This design was run with a modified .lib file in place of the original IHP SG13G2 PDK's. Gate delays, capacitances and power were changed (see the excerpt below), so these are not the results of the original IHP SG13G2. The PDK's .lef, .gds and wire RC files are unchanged.

`src/rtl/uart_fifo_v2_if.sv`:
```
// Handshake bundle between the UART FIFO and its producer/consumer.
// high_water exists only when FIFO_HIGH_WATER_EN is defined.
interface uart_fifo_v2_if #(
    parameter int DATA_WIDTH = 8,
    parameter int FIFO_DEPTH = 16
);
    localparam int AW = $clog2(FIFO_DEPTH);

    logic                  flush;
    logic                  wr_en;
    logic [DATA_WIDTH-1:0] wr_data;
    logic                  rd_en;
    logic [DATA_WIDTH-1:0] rd_data;
    logic [AW:0]           af_thresh;
    logic [AW:0]           ae_thresh;
    logic                  full;
    logic                  empty;
    logic                  almost_full;
    logic                  almost_empty;
    logic [AW:0]           data_count;
    logic [AW:0]           free_count;
    logic                  wr_ack;
    logic                  overflow;
    logic                  underflow;
    logic                  err_clr;
`ifdef FIFO_HIGH_WATER_EN
    logic [AW:0]           high_water;
`endif

    modport master (
        output flush, wr_en, wr_data, rd_en,
        output af_thresh, ae_thresh, err_clr,
`ifdef FIFO_HIGH_WATER_EN
        input  high_water,
`endif
        input  rd_data, full, empty,
        input  almost_full, almost_empty,
        input  data_count, free_count,
        input  wr_ack, overflow, underflow
    );

    modport slave (
        input  flush, wr_en, wr_data, rd_en,
        input  af_thresh, ae_thresh, err_clr,
`ifdef FIFO_HIGH_WATER_EN
        output high_water,
`endif
        output rd_data, full, empty,
        output almost_full, almost_empty,
        output data_count, free_count,
        output wr_ack, overflow, underflow
    );
endinterface

```
`src/rtl/uart_fifo_v2.sv`:
```
// Show-ahead synchronous FIFO for the UART RX/TX path.
// Optional high-water monitor: define FIFO_HIGH_WATER_EN.
module uart_fifo_v2 #(
    parameter int DATA_WIDTH = 8,
    parameter int FIFO_DEPTH = 16
) (
    input logic           clk,
    input logic           rst_n,
    uart_fifo_v2_if.slave bus
);
    localparam int          AW    = $clog2(FIFO_DEPTH);
    localparam logic [AW:0] DEPTH = (AW+1)'(FIFO_DEPTH);
    localparam logic [AW:0] ONE   = (AW+1)'(1);

    logic [DATA_WIDTH-1:0] mem_q [FIFO_DEPTH];

    logic [AW:0] wr_ptr_q, wr_ptr_d;
    logic [AW:0] rd_ptr_q, rd_ptr_d;
    logic [AW:0] count;
    logic        empty, full;
    logic        rd_acc, wr_acc;
    logic        wr_ack_q;
    logic        ovf_q, ovf_d;
    logic        udf_q, udf_d;

    // Wrap bit in the MSB distinguishes full from empty.
    assign empty = (wr_ptr_q == rd_ptr_q);
    assign full  = (wr_ptr_q[AW-1:0] == rd_ptr_q[AW-1:0])
                 & (wr_ptr_q[AW] != rd_ptr_q[AW]);
    assign count = wr_ptr_q - rd_ptr_q;

    assign rd_acc = bus.rd_en & ~empty & ~bus.flush;
    assign wr_acc = bus.wr_en & ~bus.flush & (~full | rd_acc);

    always_comb begin
        wr_ptr_d = wr_ptr_q;
        rd_ptr_d = rd_ptr_q;
        if (bus.flush) begin
            wr_ptr_d = '0;
            rd_ptr_d = '0;
        end else begin
            if (wr_acc) wr_ptr_d = wr_ptr_q + ONE;
            if (rd_acc) rd_ptr_d = rd_ptr_q + ONE;
        end
        // A fresh error outranks a simultaneous clear.
        ovf_d = (ovf_q & ~bus.err_clr)
              | (bus.wr_en & ~bus.flush & ~wr_acc);
        udf_d = (udf_q & ~bus.err_clr)
              | (bus.rd_en & ~bus.flush & ~rd_acc);
    end

    always_ff @(posedge clk or negedge rst_n) begin
        if (!rst_n) begin
            wr_ptr_q <= '0;
            rd_ptr_q <= '0;
            wr_ack_q <= 1'b0;
            ovf_q    <= 1'b0;
            udf_q    <= 1'b0;
        end else begin
            wr_ptr_q <= wr_ptr_d;
            rd_ptr_q <= rd_ptr_d;
            wr_ack_q <= wr_acc;
            ovf_q    <= ovf_d;
            udf_q    <= udf_d;
        end
    end

    always_ff @(posedge clk) begin
        if (wr_acc) mem_q[wr_ptr_q[AW-1:0]] <= bus.wr_data;
    end

    assign bus.rd_data      = empty ? '0 : mem_q[rd_ptr_q[AW-1:0]];
    assign bus.full         = full;
    assign bus.empty        = empty;
    assign bus.data_count   = count;
    assign bus.free_count   = DEPTH - count;
    assign bus.almost_full  = (count >= bus.af_thresh);
    assign bus.almost_empty = (count <= bus.ae_thresh);
    assign bus.wr_ack       = wr_ack_q;
    assign bus.overflow     = ovf_q;
    assign bus.underflow    = udf_q;

`ifdef FIFO_HIGH_WATER_EN
    logic [AW:0] hw_q, hw_d;

    // Tracks the registered count, so it trails a rise by one edge.
    always_comb begin
        hw_d = hw_q;
        if (bus.err_clr)      hw_d = count;
        else if (count > hw_q) hw_d = count;
    end

    always_ff @(posedge clk or negedge rst_n) begin
        if (!rst_n) hw_q <= '0;
        else        hw_q <= hw_d;
    end

    assign bus.high_water = hw_q;
`endif
endmodule
```
`src/flat_wrapper.sv`:
```
// flat-port wrapper written by rule: the top's interface ports become plain ports
module uart_fifo_v2_flat 
#(
    parameter int DATA_WIDTH = 8,
    parameter int FIFO_DEPTH = 16
)
  (clk, rst_n, bus_flush, bus_wr_en, bus_wr_data, bus_rd_en, bus_af_thresh, bus_ae_thresh, bus_err_clr, bus_rd_data, bus_full, bus_empty, bus_almost_full, bus_almost_empty, bus_data_count, bus_free_count, bus_wr_ack, bus_overflow, bus_underflow);
  uart_fifo_v2_if #(.DATA_WIDTH(DATA_WIDTH), .FIFO_DEPTH(FIFO_DEPTH)) bus_i ();
  input logic clk;
  input logic rst_n;
  input wire logic [$bits(bus_i.flush)-1:0] bus_flush;
  input wire logic [$bits(bus_i.wr_en)-1:0] bus_wr_en;
  input wire logic [$bits(bus_i.wr_data)-1:0] bus_wr_data;
  input wire logic [$bits(bus_i.rd_en)-1:0] bus_rd_en;
  input wire logic [$bits(bus_i.af_thresh)-1:0] bus_af_thresh;
  input wire logic [$bits(bus_i.ae_thresh)-1:0] bus_ae_thresh;
  input wire logic [$bits(bus_i.err_clr)-1:0] bus_err_clr;
  output wire logic [$bits(bus_i.rd_data)-1:0] bus_rd_data;
  output wire logic [$bits(bus_i.full)-1:0] bus_full;
  output wire logic [$bits(bus_i.empty)-1:0] bus_empty;
  output wire logic [$bits(bus_i.almost_full)-1:0] bus_almost_full;
  output wire logic [$bits(bus_i.almost_empty)-1:0] bus_almost_empty;
  output wire logic [$bits(bus_i.data_count)-1:0] bus_data_count;
  output wire logic [$bits(bus_i.free_count)-1:0] bus_free_count;
  output wire logic [$bits(bus_i.wr_ack)-1:0] bus_wr_ack;
  output wire logic [$bits(bus_i.overflow)-1:0] bus_overflow;
  output wire logic [$bits(bus_i.underflow)-1:0] bus_underflow;
  assign bus_i.flush = bus_flush;
  assign bus_i.wr_en = bus_wr_en;
  assign bus_i.wr_data = bus_wr_data;
  assign bus_i.rd_en = bus_rd_en;
  assign bus_i.af_thresh = bus_af_thresh;
  assign bus_i.ae_thresh = bus_ae_thresh;
  assign bus_i.err_clr = bus_err_clr;
  assign bus_rd_data = bus_i.rd_data;
  assign bus_full = bus_i.full;
  assign bus_empty = bus_i.empty;
  assign bus_almost_full = bus_i.almost_full;
  assign bus_almost_empty = bus_i.almost_empty;
  assign bus_data_count = bus_i.data_count;
  assign bus_free_count = bus_i.free_count;
  assign bus_wr_ack = bus_i.wr_ack;
  assign bus_overflow = bus_i.overflow;
  assign bus_underflow = bus_i.underflow;
  uart_fifo_v2 #(.DATA_WIDTH(DATA_WIDTH), .FIFO_DEPTH(FIFO_DEPTH)) u_core (.clk(clk), .rst_n(rst_n), .bus(bus_i));
endmodule
```
`config.mk`:
```
export PLATFORM = ihp-sg13g2
export DESIGN_NAME = uart_fifo_v2_flat
export DESIGN_NICKNAME = d
export VERILOG_FILES = /design/src/rtl/uart_fifo_v2_if.sv /design/src/rtl/uart_fifo_v2.sv /design/src/flat_wrapper.sv
export SDC_FILE = /design/constraint.sdc
export NUM_CORES = 1
export LEC_CHECK = 0
export BUFFER_PORTS_ARGS = -buffer_cell sg13g2_buf_2
export CORE_ASPECT_RATIO = 1.5
export CORE_MARGIN = 22
export CORE_UTILIZATION = 40
export CTS_CLUSTER_SIZE = 5
export DETAILED_ROUTE_END_ITERATION = 10
export GPL_ROUTABILITY_DRIVEN = 0
export LIB_FILES = /design/modified/sg13g2_stdcell_typ_1p20V_25C.lib
export PLACE_DENSITY_LB_ADDON = 0.25
export SYNTH_ARGS = -nofsm -noshare
export SYNTH_HDL_FRONTEND = slang
export SYNTH_SLANG_ARGS = --single-unit
```
`constraint.sdc`:
```
create_clock -name clk -period 1.75 [get_ports clk]
set_clock_uncertainty 0.05 [all_clocks]
set_input_delay 0.35 -clock clk [delete_from_list [all_inputs] [get_ports clk]]
set_output_delay 0.35 -clock clk [all_outputs]
set_load 0.005 [all_outputs]
```
`ihp-sg13g2_excerpts/config.mk`:
```
# Excerpt of ihp-sg13g2/config.mk
# A value set with ?= is a default, which the design's own settings replace.
export DONT_USE_CELLS += \
sg13g2_lgcp_1 \
sg13g2_sighold \
sg13g2_slgcp_1 \
sg13g2_dfrbp_2
export MIN_ROUTING_LAYER    ?= Metal2
export MAX_ROUTING_LAYER    ?= Metal5
```
`ihp-sg13g2_excerpts/tech.lef`:
```
# Excerpt of ihp-sg13g2/lef/sg13g2_tech.lef
LAYER Metal2
  TYPE ROUTING ;
  DIRECTION VERTICAL ;
  PITCH 0.48 ;
  WIDTH 0.20 ;
END Metal2
LAYER Metal3
  TYPE ROUTING ;
  DIRECTION HORIZONTAL ;
  PITCH 0.42 ;
  WIDTH 0.20 ;
END Metal3
LAYER Metal4
  TYPE ROUTING ;
  DIRECTION VERTICAL ;
  PITCH 0.48 ;
  WIDTH 0.20 ;
END Metal4
LAYER Metal5
  TYPE ROUTING ;
  DIRECTION HORIZONTAL ;
  PITCH 0.42 ;
  WIDTH 0.20 ;
END Metal5
# Excerpt of ihp-sg13g2/lef/sg13g2_stdcell.lef
SITE CoreSite
  CLASS CORE ;
  SIZE 0.48 BY 3.78 ;
END CoreSite
```
`ihp-sg13g2_excerpts/setRC.tcl`:
```
# Excerpt of ihp-sg13g2/setRC.tcl
# Resistance in kohm and capacitance in pF, per um of wire. Final timing uses extracted values instead.
set_layer_rc -layer Metal2 -resistance 2.53519E-03 -capacitance 1.69121E-04
set_layer_rc -layer Metal3 -resistance 1.54329E-03 -capacitance 1.82832E-04
set_layer_rc -layer Metal4 -resistance 6.31424E-04 -capacitance 1.66454E-04
set_layer_rc -layer Metal5 -resistance 6.84051E-04 -capacitance 8.57431E-05
set_wire_rc -signal -resistance 2.07259E-03 -capacitance 1.73072E-04
set_wire_rc -clock -resistance 2.48603E-03 -capacitance 1.44812E-04
```
`ihp-sg13g2_excerpts/modified/cells.lib`:
```
/* Modified .lib (not the original IHP SG13G2 values) */
/* An excerpt, not the whole library; the values are the modified ones that the flow read. Cells:
   for some kinds of gate, the type with the most total area after synthesis. It also covers part of
   the worst setup path after synthesis. Some of that path's arcs have their delay table, with only
   the index points near the path's slews and loads. Where several tables fit an arc's edges, the
   slowest sets its delay; tables that set no delay on this path are left out. The other tables are
   samples, cut to their first index points. Other cells, attributes and tables are omitted. */
/* /design/modified/sg13g2_stdcell_typ_1p20V_25C.lib (modified) */
library (sg13g2_stdcell_typ_1p20V_25C) {
  delay_model : table_lookup;
  capacitive_load_unit (1,pf);
  leakage_power_unit : "1pW";
  time_unit : "1ns";
  voltage_unit : "1V";
  nom_voltage : 1.2;
  power_lut_template (POWER_7x7ds1) {
    variable_1 : input_transition_time;
    variable_2 : total_output_net_capacitance;
  }
  lu_table_template (TIMING_DELAY_7x7ds1) {
    variable_1 : input_net_transition;
    variable_2 : total_output_net_capacitance;
  }
  power_lut_template (passive_POWER_7x1ds1) {
    variable_1 : input_transition_time;
  }
  cell (sg13g2_a21o_1) {
    area : 12.7008;
    pin (X) {
      direction : "output";
      function : "((A1*A2)+B1)";
      max_capacitance : 0.3;
      timing () {
        related_pin : "A2";
        timing_sense : positive_unate;
        timing_type : combinational;
        when : "!B1";
        cell_rise (TIMING_DELAY_7x7ds1) {
          index_1 ("0.0186, 0.0966, 0.174");
          index_2 ("0.001, 0.0234");
          values ( \
            "0.0821502, 0.15062", \
            "0.114374, 0.183254", \
            "0.137906, 0.207849" \
          );
        }
      }
    }
    pin (A1) {
      direction : "input";
      capacitance : 0.0032611;
    }
    pin (A2) {
      direction : "input";
      capacitance : 0.00336881;
    }
    pin (B1) {
      direction : "input";
      capacitance : 0.00315796;
    }
  }
  cell (sg13g2_a21oi_1) {
    area : 9.072;
    cell_leakage_power : 140.807;
    pin (Y) {
      direction : "output";
      function : "!((A1*A2)+B1)";
      max_capacitance : 0.3;
    }
    pin (A1) {
      direction : "input";
      capacitance : 0.0036167;
    }
    pin (A2) {
      direction : "input";
      capacitance : 0.00365939;
    }
    pin (B1) {
      direction : "input";
      capacitance : 0.00345395;
    }
  }
  cell (sg13g2_a22oi_1) {
    area : 10.8486;
    pin (Y) {
      direction : "output";
      function : "!((A1*A2)+(B1*B2))";
      max_capacitance : 0.3;
      timing () {
        related_pin : "B1";
        timing_sense : negative_unate;
        timing_type : combinational;
        when : "(A1 * !A2)";
        cell_rise (TIMING_DELAY_7x7ds1) {
          index_1 ("0.0186, 0.0966");
          index_2 ("0.001, 0.0234, 0.039");
          values ( \
            "0.0553018, 0.183606, 0.271101", \
            "0.0849658, 0.21847, 0.306236" \
          );
        }
      }
    }
    pin (A1) {
      direction : "input";
      capacitance : 0.00372433;
    }
    pin (A2) {
      direction : "input";
      capacitance : 0.00371483;
    }
    pin (B1) {
      direction : "input";
      capacitance : 0.00364544;
    }
    pin (B2) {
      direction : "input";
      capacitance : 0.00361847;
    }
  }
  cell (sg13g2_and2_1) {
    area : 9.072;
    cell_leakage_power : 287.605;
    pin (X) {
      direction : "output";
      function : "(A*B)";
      max_capacitance : 0.3;
      timing () {
        related_pin : "B";
        timing_sense : positive_unate;
        timing_type : combinational;
        cell_rise (TIMING_DELAY_7x7ds1) {
          index_1 ("0.0186, 0.0966");
          index_2 ("0.001, 0.0234");
          values ( \
            "0.04181, 0.0824271", \
            "0.0600514, 0.101134" \
          );
        }
      }
    }
    pin (A) {
      direction : "input";
      capacitance : 0.00310192;
    }
    pin (B) {
      direction : "input";
      capacitance : 0.00309407;
    }
  }
  cell (sg13g2_buf_8) {
    area : 23.5872;
    cell_leakage_power : 1613.97;
    pin (X) {
      direction : "output";
      function : "A";
      max_capacitance : 2.4;
      timing () {
        related_pin : "A";
        timing_sense : positive_unate;
        timing_type : combinational;
        cell_rise (TIMING_DELAY_7x7ds1) {
          index_1 ("0.0186, 0.0966");
          index_2 ("0.001, 0.1872, 0.312");
          values ( \
            "0.045255, 0.104256, 0.139788", \
            "0.0758796, 0.135833, 0.171245" \
          );
        }
      }
      internal_power () {
        related_pin : "A";
        rise_power (POWER_7x7ds1) {
          index_1 ("0.0186, 0.0966, 0.174");
          index_2 ("0.001, 0.1872");
          values ( \
            "0.055359, 0.0616904", \
            "0.0542685, 0.0586496", \
            "0.0549499, 0.0577326" \
          );
        }
      }
    }
    pin (A) {
      direction : "input";
      capacitance : 0.0104503;
    }
  }
  cell (sg13g2_dfrbpq_1) {
    area : 48.9888;
    cell_leakage_power : 571.778;
    pin (Q) {
      direction : "output";
      function : "IQ";
      max_capacitance : 0.3;
      timing () {
        related_pin : "CLK";
        timing_sense : non_unate;
        timing_type : rising_edge;
        cell_rise (TIMING_DELAY_7x7ds1) {
          index_1 ("0.0186, 0.0966");
          index_2 ("0.001, 0.0234, 0.039");
          values ( \
            "0.121923, 0.172814, 0.2066", \
            "0.151229, 0.202568, 0.236445" \
          );
        }
      }
    }
    pin (CLK) {
      direction : "input";
      capacitance : 0.00301895;
      internal_power () {
        rise_power (passive_POWER_7x1ds1) {
          index_1 ("0.0186, 0.0966, 0.174");
          values ( \
            "0.0143608, 0.0138587, 0.013893" \
          );
        }
      }
    }
    pin (D) {
      direction : "input";
      capacitance : 0.00154739;
    }
    pin (RESET_B) {
      direction : "input";
      capacitance : 0.00554446;
    }
    ff (IQ,IQN) {
      clear : "RESET_B'";
      clocked_on : "CLK";
      next_state : "D";
    }
  }
  cell (sg13g2_inv_1) {
    area : 5.4432;
    cell_leakage_power : 72.4537;
    pin (Y) {
      direction : "output";
      function : "!(A)";
      max_capacitance : 0.3;
      timing () {
        related_pin : "A";
        timing_sense : negative_unate;
        timing_type : combinational;
        cell_rise (TIMING_DELAY_7x7ds1) {
          index_1 ("0.0186, 0.0966, 0.174");
          index_2 ("0.001, 0.0234, 0.039");
          values ( \
            "0.0141896, 0.0585789, 0.0884145", \
            "0.027485, 0.0878915, 0.118916", \
            "0.0341269, 0.111111, 0.145754" \
          );
        }
      }
    }
    pin (A) {
      direction : "input";
      capacitance : 0.00344094;
    }
  }
  cell (sg13g2_mux2_1) {
    area : 18.144;
    cell_leakage_power : 315.314;
    pin (X) {
      direction : "output";
      function : "(!S*A0)+(S*A1)";
      max_capacitance : 0.3;
      timing () {
        related_pin : "A0";
        timing_sense : positive_unate;
        timing_type : combinational;
        cell_rise (TIMING_DELAY_7x7ds1) {
          index_1 ("0.0186, 0.0966, 0.174");
          index_2 ("0.001, 0.0234");
          values ( \
            "0.0521009, 0.0986729", \
            "0.0755211, 0.122313", \
            "0.0914583, 0.138839" \
          );
        }
      }
      internal_power () {
        related_pin : "S";
        rise_power (POWER_7x7ds1) {
          index_1 ("0.0186, 0.0966");
          index_2 ("0.001, 0.0234");
          values ( \
            "0.0127982, 0.0133349", \
            "0.0126695, 0.0131789" \
          );
        }
      }
    }
    pin (A0) {
      direction : "input";
      capacitance : 0.00378155;
    }
    pin (A1) {
      direction : "input";
      capacitance : 0.00392307;
    }
    pin (S) {
      direction : "input";
      capacitance : 0.00686842;
    }
  }
  cell (sg13g2_nand2b_1) {
    area : 9.072;
    cell_leakage_power : 225.082;
    pin (Y) {
      direction : "output";
      function : "!(!A_N*B)";
      max_capacitance : 0.3;
      timing () {
        related_pin : "A_N";
        timing_sense : positive_unate;
        timing_type : combinational;
        cell_rise (TIMING_DELAY_7x7ds1) {
          index_1 ("0.0186, 0.0966");
          index_2 ("0.001, 0.0234");
          values ( \
            "0.0296912, 0.0670109", \
            "0.0487014, 0.0863464" \
          );
        }
      }
    }
    pin (A_N) {
      direction : "input";
      capacitance : 0.00327358;
    }
    pin (B) {
      direction : "input";
      capacitance : 0.00441704;
    }
  }
  cell (sg13g2_nor2_1) {
    area : 7.2576;
    pin (Y) {
      direction : "output";
      function : "!(A+B)";
      max_capacitance : 0.3;
      timing () {
        related_pin : "B";
        timing_sense : negative_unate;
        timing_type : combinational;
        cell_rise (TIMING_DELAY_7x7ds1) {
          index_1 ("0.0186, 0.0966");
          index_2 ("0.001, 0.0234");
          values ( \
            "0.0209118, 0.0990516", \
            "0.0344078, 0.119881" \
          );
        }
      }
    }
    pin (A) {
      direction : "input";
      capacitance : 0.00337515;
    }
    pin (B) {
      direction : "input";
      capacitance : 0.00324016;
    }
  }
  cell (sg13g2_nor2b_1) {
    area : 9.072;
    cell_leakage_power : 175.848;
    pin (Y) {
      direction : "output";
      function : "!(A+!B_N)";
      max_capacitance : 0.3;
    }
    pin (A) {
      direction : "input";
      capacitance : 0.00324506;
    }
    pin (B_N) {
      direction : "input";
      capacitance : 0.00251518;
    }
  }
  cell (sg13g2_nor3_1) {
    area : 9.072;
    pin (Y) {
      direction : "output";
      function : "!(A+B+C)";
      max_capacitance : 0.3;
      timing () {
        related_pin : "C";
        timing_sense : negative_unate;
        timing_type : combinational;
        cell_fall (TIMING_DELAY_7x7ds1) {
          index_1 ("0.0186, 0.0966");
          index_2 ("0.001, 0.0234");
          values ( \
            "0.0140798, 0.0432511", \
            "0.0279798, 0.0704714" \
          );
        }
      }
    }
    pin (A) {
      direction : "input";
      capacitance : 0.00334219;
    }
    pin (B) {
      direction : "input";
      capacitance : 0.00335471;
    }
    pin (C) {
      direction : "input";
      capacitance : 0.00321762;
    }
  }
  cell (sg13g2_o21ai_1) {
    area : 9.072;
    cell_leakage_power : 140.57;
    pin (Y) {
      direction : "output";
      function : "!((A1+A2)*B1)";
      max_capacitance : 0.3;
      timing () {
        related_pin : "A2";
        timing_sense : negative_unate;
        timing_type : combinational;
        cell_fall (TIMING_DELAY_7x7ds1) {
          index_1 ("0.0186, 0.0966");
          index_2 ("0.001, 0.0234, 0.039");
          values ( \
            "0.0232002, 0.0788671, 0.116737", \
            "0.0369137, 0.0995572, 0.137917" \
          );
        }
      }
    }
    pin (A1) {
      direction : "input";
      capacitance : 0.00465274;
    }
    pin (A2) {
      direction : "input";
      capacitance : 0.00461003;
    }
    pin (B1) {
      direction : "input";
      capacitance : 0.00442929;
    }
  }
  cell (sg13g2_or2_1) {
    area : 9.072;
    cell_leakage_power : 175.789;
    pin (X) {
      direction : "output";
      function : "(A+B)";
      max_capacitance : 0.3;
    }
    pin (A) {
      direction : "input";
      capacitance : 0.00330813;
    }
    pin (B) {
      direction : "input";
      capacitance : 0.00307814;
    }
  }
  cell (sg13g2_or4_1) {
    area : 14.5152;
    pin (X) {
      direction : "output";
      function : "(A+B+C+D)";
      max_capacitance : 0.3;
      timing () {
        related_pin : "A";
        timing_sense : positive_unate;
        timing_type : combinational;
        cell_fall (TIMING_DELAY_7x7ds1) {
          index_1 ("0.0186, 0.0966");
          index_2 ("0.001, 0.0234");
          values ( \
            "0.128564, 0.188571", \
            "0.146632, 0.206625" \
          );
        }
      }
    }
    pin (A) {
      direction : "input";
      capacitance : 0.00346772;
    }
    pin (B) {
      direction : "input";
      capacitance : 0.00334618;
    }
    pin (C) {
      direction : "input";
      capacitance : 0.00330228;
    }
    pin (D) {
      direction : "input";
      capacitance : 0.00319227;
    }
  }
  cell (sg13g2_tiehi) {
    area : 7.2576;
    cell_leakage_power : 98.7124;
    pin (L_HI) {
      direction : "output";
      function : "1";
    }
  }
  cell (sg13g2_xor2_1) {
    area : 14.5152;
    cell_leakage_power : 330.822;
    pin (X) {
      direction : "output";
      function : "(A^B)";
      max_capacitance : 0.3;
      timing () {
        related_pin : "A";
        timing_sense : non_unate;
        timing_type : combinational;
        cell_rise (TIMING_DELAY_7x7ds1) {
          index_1 ("0.0186, 0.0966");
          index_2 ("0.001, 0.0234, 0.039");
          values ( \
            "0.0328867, 0.106774, 0.157378", \
            "0.0489102, 0.12531, 0.176079" \
          );
        }
      }
    }
    pin (A) {
      direction : "input";
      capacitance : 0.00620489;
    }
    pin (B) {
      direction : "input";
      capacitance : 0.00554646;
    }
  }
}
```
Results with the modified .lib:
**Word-level counts from Yosys, hierarchy flattened**

Memories as Yosys holds them, arrays and structs flattened.
Cells that the tools add are included.

- Bits in registers: 13
- Bits in writable memories: 128
- Memories kept: 1

Memories:

| name | depth | width | read ports | clocked after memory_dff | wr ports | line | text |
|---|---|---|---|---|---|---|---|
| u_core.mem_q | 16 | 8 | 1 | 0 | 1 | uart_fifo_v2.sv:15 | `logic [DATA_WIDTH-1:0] mem_q [FIFO_DEPTH];` |

- Add/subtract/negate cells: 4
- Magnitude comparators: 2
- Equal/unequal tests: 3
- Multiplexer cells: 7
- Bitwise logic cells: 19
- Reduce and logical (&&, ||, !) cells: 2

Operator list:

| cell | number |
|---|---|
| $mux W5 | 4 |
| $add A5 B1 Y5 const B | 2 |
| $and A1 B1 Y1 | 10 |
| $mux W8 | 1 |
| $not A1 Y1 | 6 |
| $eq A5 B5 Y1 | 1 |
| $ge A5 B5 Y1 | 1 |
| $le A5 B5 Y1 | 1 |
| $sub A5 B5 Y5 | 1 |
| $sub A5 B5 Y5 const A | 1 |
| $eq A4 B4 Y1 | 1 |
| $reduce_bool A2 Y1 | 2 |
| $or A1 B1 Y1 | 3 |
| $mux W1 | 2 |
| $ne A1 B1 Y1 | 1 |

**Longest topological paths before layout**

- Depth after elaboration: 9
- Mapped depth: 9
- Gate-level depth less buffers: 7

**Least setup slack after synthesis**

Ideal clock, no wire load.

- Path type: input-to-output
- Start point: input bus_ae_thresh[0]
- End point: output bus_almost_empty
- Arrival time: 0.829 ns
- Required time: 1.350 ns
- Setup slack: 0.521 ns
- Stages: 7
- Buffers on the path: 0
- Cells stage by stage: and2_1 -> nor3_1 -> or4_1 -> nor2_1 -> o21ai_1 -> a22oi_1 -> a21o_1

- Longest elaborated chain between the ends: 1

Ends and longest elaborated chain:

| what | line | text |
|---|---|---|
| from (decl) | flat_wrapper.sv:16 | `input wire logic [$bits(bus_i.ae_thresh)-1:0] bus_ae_thresh;` |
| $le A5 B5 Y1 | uart_fifo_v2.sv:78 | `assign bus.almost_empty = (count <= bus.ae_thresh);` |
| to (decl) | flat_wrapper.sv:22 | `output wire logic [$bits(bus_i.almost_empty)-1:0] bus_almost_empty;` |

No other way between the ends.

**Final worst setup path**

- Start point: register u_core.wr_ptr_q[1]
- End point: output bus_free_count[4]

- Longest elaborated chain between the ends: 2

Ends and longest elaborated chain:

| what | line | text |
|---|---|---|
| from (decl) | uart_fifo_v2.sv:17 | `logic [AW:0] wr_ptr_q, wr_ptr_d;` |
| from (signal assigned) | uart_fifo_v2.sv:60 | `wr_ptr_q <= wr_ptr_d;` |
| $sub A5 B5 Y5 | uart_fifo_v2.sv:30 | `assign count = wr_ptr_q - rd_ptr_q;` |
| $sub A5 B5 Y5 | uart_fifo_v2.sv:76 | `assign bus.free_count = DEPTH - count;` |
| to (decl) | flat_wrapper.sv:24 | `output wire logic [$bits(bus_i.free_count)-1:0] bus_free_count;` |

No other way between the ends.

**The excerpt's cells in the synthesized netlist**

Instances and area:

| library cell | number | area of all instances (um^2) |
|---|---|---|
| dfrbpq_1 | 141 | 6907.4 |
| mux2_1 | 128 | 2322.4 |
| buf_8 | 9 | 212.3 |
| xor2_1 | 10 | 145.2 |
| nor2b_1 | 15 | 136.1 |
| nor2_1 | 16 | 116.1 |
| o21ai_1 | 12 | 108.9 |
| nand2b_1 | 11 | 99.8 |
| a21oi_1 | 10 | 90.7 |
| and2_1 | 10 | 90.7 |
| inv_1 | 10 | 54.4 |
| a22oi_1 | 4 | 43.4 |
| nor3_1 | 4 | 36.3 |
| or2_1 | 3 | 27.2 |
| a21o_1 | 2 | 25.4 |
| or4_1 | 1 | 14.5 |
| tiehi | 1 | 7.3 |
| other types (16) | 127 | 2447.6 |
| total | 514 | 12885.7 |

**Worst setup path after synthesis, arc by arc**

Ideal clock, no wire load.

- Path type: input-to-output
- Input arrival: 0.3500 ns

Arcs:

| library cell | arc | edge in and out | slew at the input (ns) | fanout | load (pF) | arc delay (ns) | arrival at the output (ns) |
|---|---|---|---|---|---|---|---|
| and2_1 | B to X | rise to rise | 0.0000 | 1 | 0.0033 | 0.0416 | 0.3916 |
| nor3_1 | C to Y | rise to fall | 0.0161 | 1 | 0.0034 | 0.0168 | 0.4084 |
| or4_1 | A to X | fall to fall | 0.0228 | 2 | 0.0073 | 0.1465 | 0.5549 |
| nor2_1 | B to Y | fall to rise | 0.0386 | 1 | 0.0049 | 0.0382 | 0.5931 |
| o21ai_1 | A2 to Y | rise to fall | 0.0366 | 2 | 0.0078 | 0.0438 | 0.6369 |
| a22oi_1 | B1 to Y | fall to rise | 0.0374 | 1 | 0.0034 | 0.0765 | 0.7134 |
| a21o_1 | A2 to X | rise to rise | 0.0694 | 1 | 0.0050 | 0.1154 | 0.8288 |

- Arrival time: 0.8288 ns
- Required time: 1.3500 ns
- Setup slack: 0.5212 ns

Results with the modified .lib:
==> flow_metrics.tcl <==
set metrics [dict create \
    status "finished with violations" \
    violations "max-fanout violations" \
    cts_sinks 141 \
    final_area_um2 15700 \
    synth_cells 514 \
    worstHoldPathCells 2 \
    hold_class "in -> reg" \
    setup_viol 0 \
    vias_per_cell 6.10 \
    core_um2 31500 \
    post-route-util_pct 49.8 \
    clkSlewWorstSetupHoldPaths_ps 20 \
    floorplan.rows 57 \
    portBuffers 48 \
    layout-drive-gt1-share_pct 18.6 \
    metal3_length_mm 10.5 \
    cts_max_level 5 \
    powerDensity_nw_per_um2 841 \
    drv_cap 0 \
    dieArea_um2 50300 \
    p_sw_share_pct 14.8 \
    cp_slowest_cell "or4_2" \
    internal_power_mw 11.3 \
    die_x_um 191 \
    setup.worst_path.end_class "output pin" \
    path_class "reg -> out" \
    reg2regPathDepth 8 \
    ir_drop_v 0.0143 \
    ys_seq_area_share_pct 53.6 \
    cts-hold-fix-buffers 0 \
    crit_buf_inv 3 \
    grtUsageTotal_pct 6.84 \
    fin_crit_sh_pct 94.5 \
    report.final.slew_viol_count 0 \
    yosys_most_used_dff "dfrbpq_1" \
    ys_warn_count 1 \
    start_util_pct 40.9 \
    rsz0062_at_grt "true" \
    crit_top_cell "buf_2" \
    fmax_mhz 605 \
    min_period_ps 1650 \
    dpl.hpwl_mm 18.0 \
    worstHoldEndpoint "u_core.bus.underflow" \
    wl_per_cell_um 33.3 \
    hold_violations 0 \
    cts_tree "built" \
    slew_headroom_pct 85.9 \
    worstHoldStart "bus_err_clr" \
    synth_top_area_share_pct 53.6 \
    synth_cell_type_count 33 \
    root_buffer "buf_8" \
    p_leak_nw 1840 \
    drt-metal2-wl_mm 14.1 \
    r2r_start "u_core.wr_ptr_q[1]" \
    cp_max_fo 7 \
    wl_metal4_um 601 \
    ant_nets 0 \
    netlist_top_cells_count "141 x dfrbpq_1, 128 x mux2_1, 40 x mux4_1" \
    worstReg2RegEnd "u_core.mem_q[15][5]" \
    die_h_um 264 \
    fin_cells 758 \
    critical_path.max_stage_delay_ps 190 \
    worstPathCellList "buf_2, xor2_1, or4_2, a21oi_2, buf_2, nand2b_1, buf_2" \
    yosysMostFrequentCell "dfrbpq_1" \
    p_clk_share_pct 42.3 \
    synthTopCellsByArea "dfrbpq_1 54%, mux2_1 18%, mux4_1 12%" \
    crit_start "u_core.wr_ptr_q[1]" \
    clock_latency_ps 310 \
    worst_pin_slew_ps 353 \
    rrSetupSlack_ps 460 \
    grt_antenna_before_repair 0 \
    seqPwrFrac_pct 47.4 \
    pin_count 49 \
    grt_max_degree 17 \
    cp_top_family "buffers and inverters" \
    synth_seq_cells 141 \
    postSynthAreaPerCell_um2 25.1 \
    p_total_mw 13.2 \
    start_kind "flop" \
    cp_data_required_time_ps 1350 \
    first_pass_iters 4 \
    hold_ws_ps 98.6 \
    vias 4626 \
    drv_fanout 1 \
    layout.nets 771 \
    combPwrFrac_pct 10.3 \
    numPlacedInstances 682 \
    netlist_area_um2 12900 \
    grt-ovfl-total 0 \
    grt_pass1_wl_mm 37.5 \
    area_growth_pct 22.0 \
    clockBufferDepth 3 \
    drc_errors 0 \
    synth_top_area_cell "dfrbpq_1" \
    wl_mm 25.3 \
    placed_cell_area_um2 14000 \
    cp_data_arrival_time_ps 1250 \
    p_sw_mw 1.96 \
    cts_buffers 49 \
    nWellTaps 0 \
    antennaDiodeCount 0 \
    grt_pass1_vias 4829 \
    drt-initial-drc-count 218 \
]
[timing repair]
| action | in CTS | in global routing |
|---|---|---|
| cloned | 0 | 0 |
| setup buffers | 4 | 10 |
| gates resized for setup | 4 | 9 |
| endpoints found under the setup margin | 12 | 11 |
| pin swaps | 2 | 3 |
[through the flow]
step	setup WS, ps	TNS (ps)
after floorplan	521	0
after global placement	272	0
after detailed placement	243	0
after CTS	1.73	0
after global routing	-12.1	-13.8
final	95.8	0
[routing by layer]
metal	global-route usage (%)	vias up	part of all wire, %
Metal5	0	-	0
Metal4	0.0979	0	2.4
Metal3	10.0	84	42
Metal2	18.2	2187	56
Metal1	-	2355	-
[registers in the layout, summed over array words and instances (netlist names)]
| name | cells |
|---|---|
| u_core.wr_ptr_q | 5 |
| u_core.bus.wr_ack | 1 |
| u_core.bus.overflow | 1 |
| u_core.bus.underflow | 1 |
| u_core.rd_ptr_q | 5 |
| u_core.mem_q | 128 |
[area by class of cell]
cell class / count / area, um2
inverter: 11 / 65.3
fill: 1727 / 15800
tie: 128 / 929
clock buffer: 62 / 1620
sequential: 141 / 6920
multi-input combinational: 311 / 5290
timing repair buffer: 105 / 898
[power groups by stage]
stage               Clock (mW)  Sequential [mW]  Combinational, mW
floorplan                    0             6.26               1.02
global placement             0             6.30               1.30
detailed placement           0             6.30               1.32
CTS                       5.62             6.27               1.34
global route              5.78             6.29               1.45
finish                    5.59             6.27               1.36
[worst max-delay path by stage]
stage | slack [ps] | to | depth (start not counted)
2_1_floorplan | 520 | bus_almost_empty | 7
3_3_place_gp | 270 | bus_almost_empty | 9
3_5_place_dp | 240 | bus_almost_full | 8
4_1_cts | 2 | bus_rd_data[5] | 6
5_1_grt | -10 | bus_almost_full | 9
6_report | 100 | bus_free_count[4] | 7
[layout by cell type, fill, tap and decap left out, types with 4 or more instances in the layout]
| master | synthesis | layout |
|---|---|---|
| inv_1 | 10 | 10 |
| buf_1 | 23 | 42 |
| nor3_1 | 4 | 4 |
| nand2_1 | 10 | 10 |
| nor2_1 | 16 | 16 |
| a21oi_1 | 10 | 10 |
| buf_2 | 5 | 72 |
| buf_16 | 0 | 16 |
| and2_1 | 10 | 10 |
| dfrbpq_1 | 141 | 136 |
| nor2b_1 | 15 | 15 |
| buf_8 | 9 | 33 |
| nand2b_1 | 11 | 11 |
| dfrbpq_2 | 0 | 5 |
| xor2_1 | 10 | 10 |
| a22oi_1 | 4 | 4 |
| tiehi | 1 | 128 |
| mux4_1 | 40 | 40 |
| xnor2_1 | 8 | 8 |
| o21ai_1 | 12 | 12 |
| nand4_1 | 5 | 5 |
| mux2_1 | 128 | 128 |
| buf_4 | 13 | 4 |
| nand3_1 | 11 | 11 |
[logic make-up after synthesis]
family	Yosys count	synth area share [%]
xor+xnor	18	2.03
compound gates	29	2.20
buf+inv	61	5.27
other cells	1	0.0563
mux	168	29.9
simple gates	96	7.00
flops	141	53.6
[worst register-to-register path: stages, from the launching register on]
cell and delay [ps]:
dfrbpq_2 170, buf_2 90, xor2_1 90, nor4_2 170
nand3_1 110, nand4_1 60, or2_1 190, buf_2 160
mux2_1 120
Power figures use the tool's default switching activity.
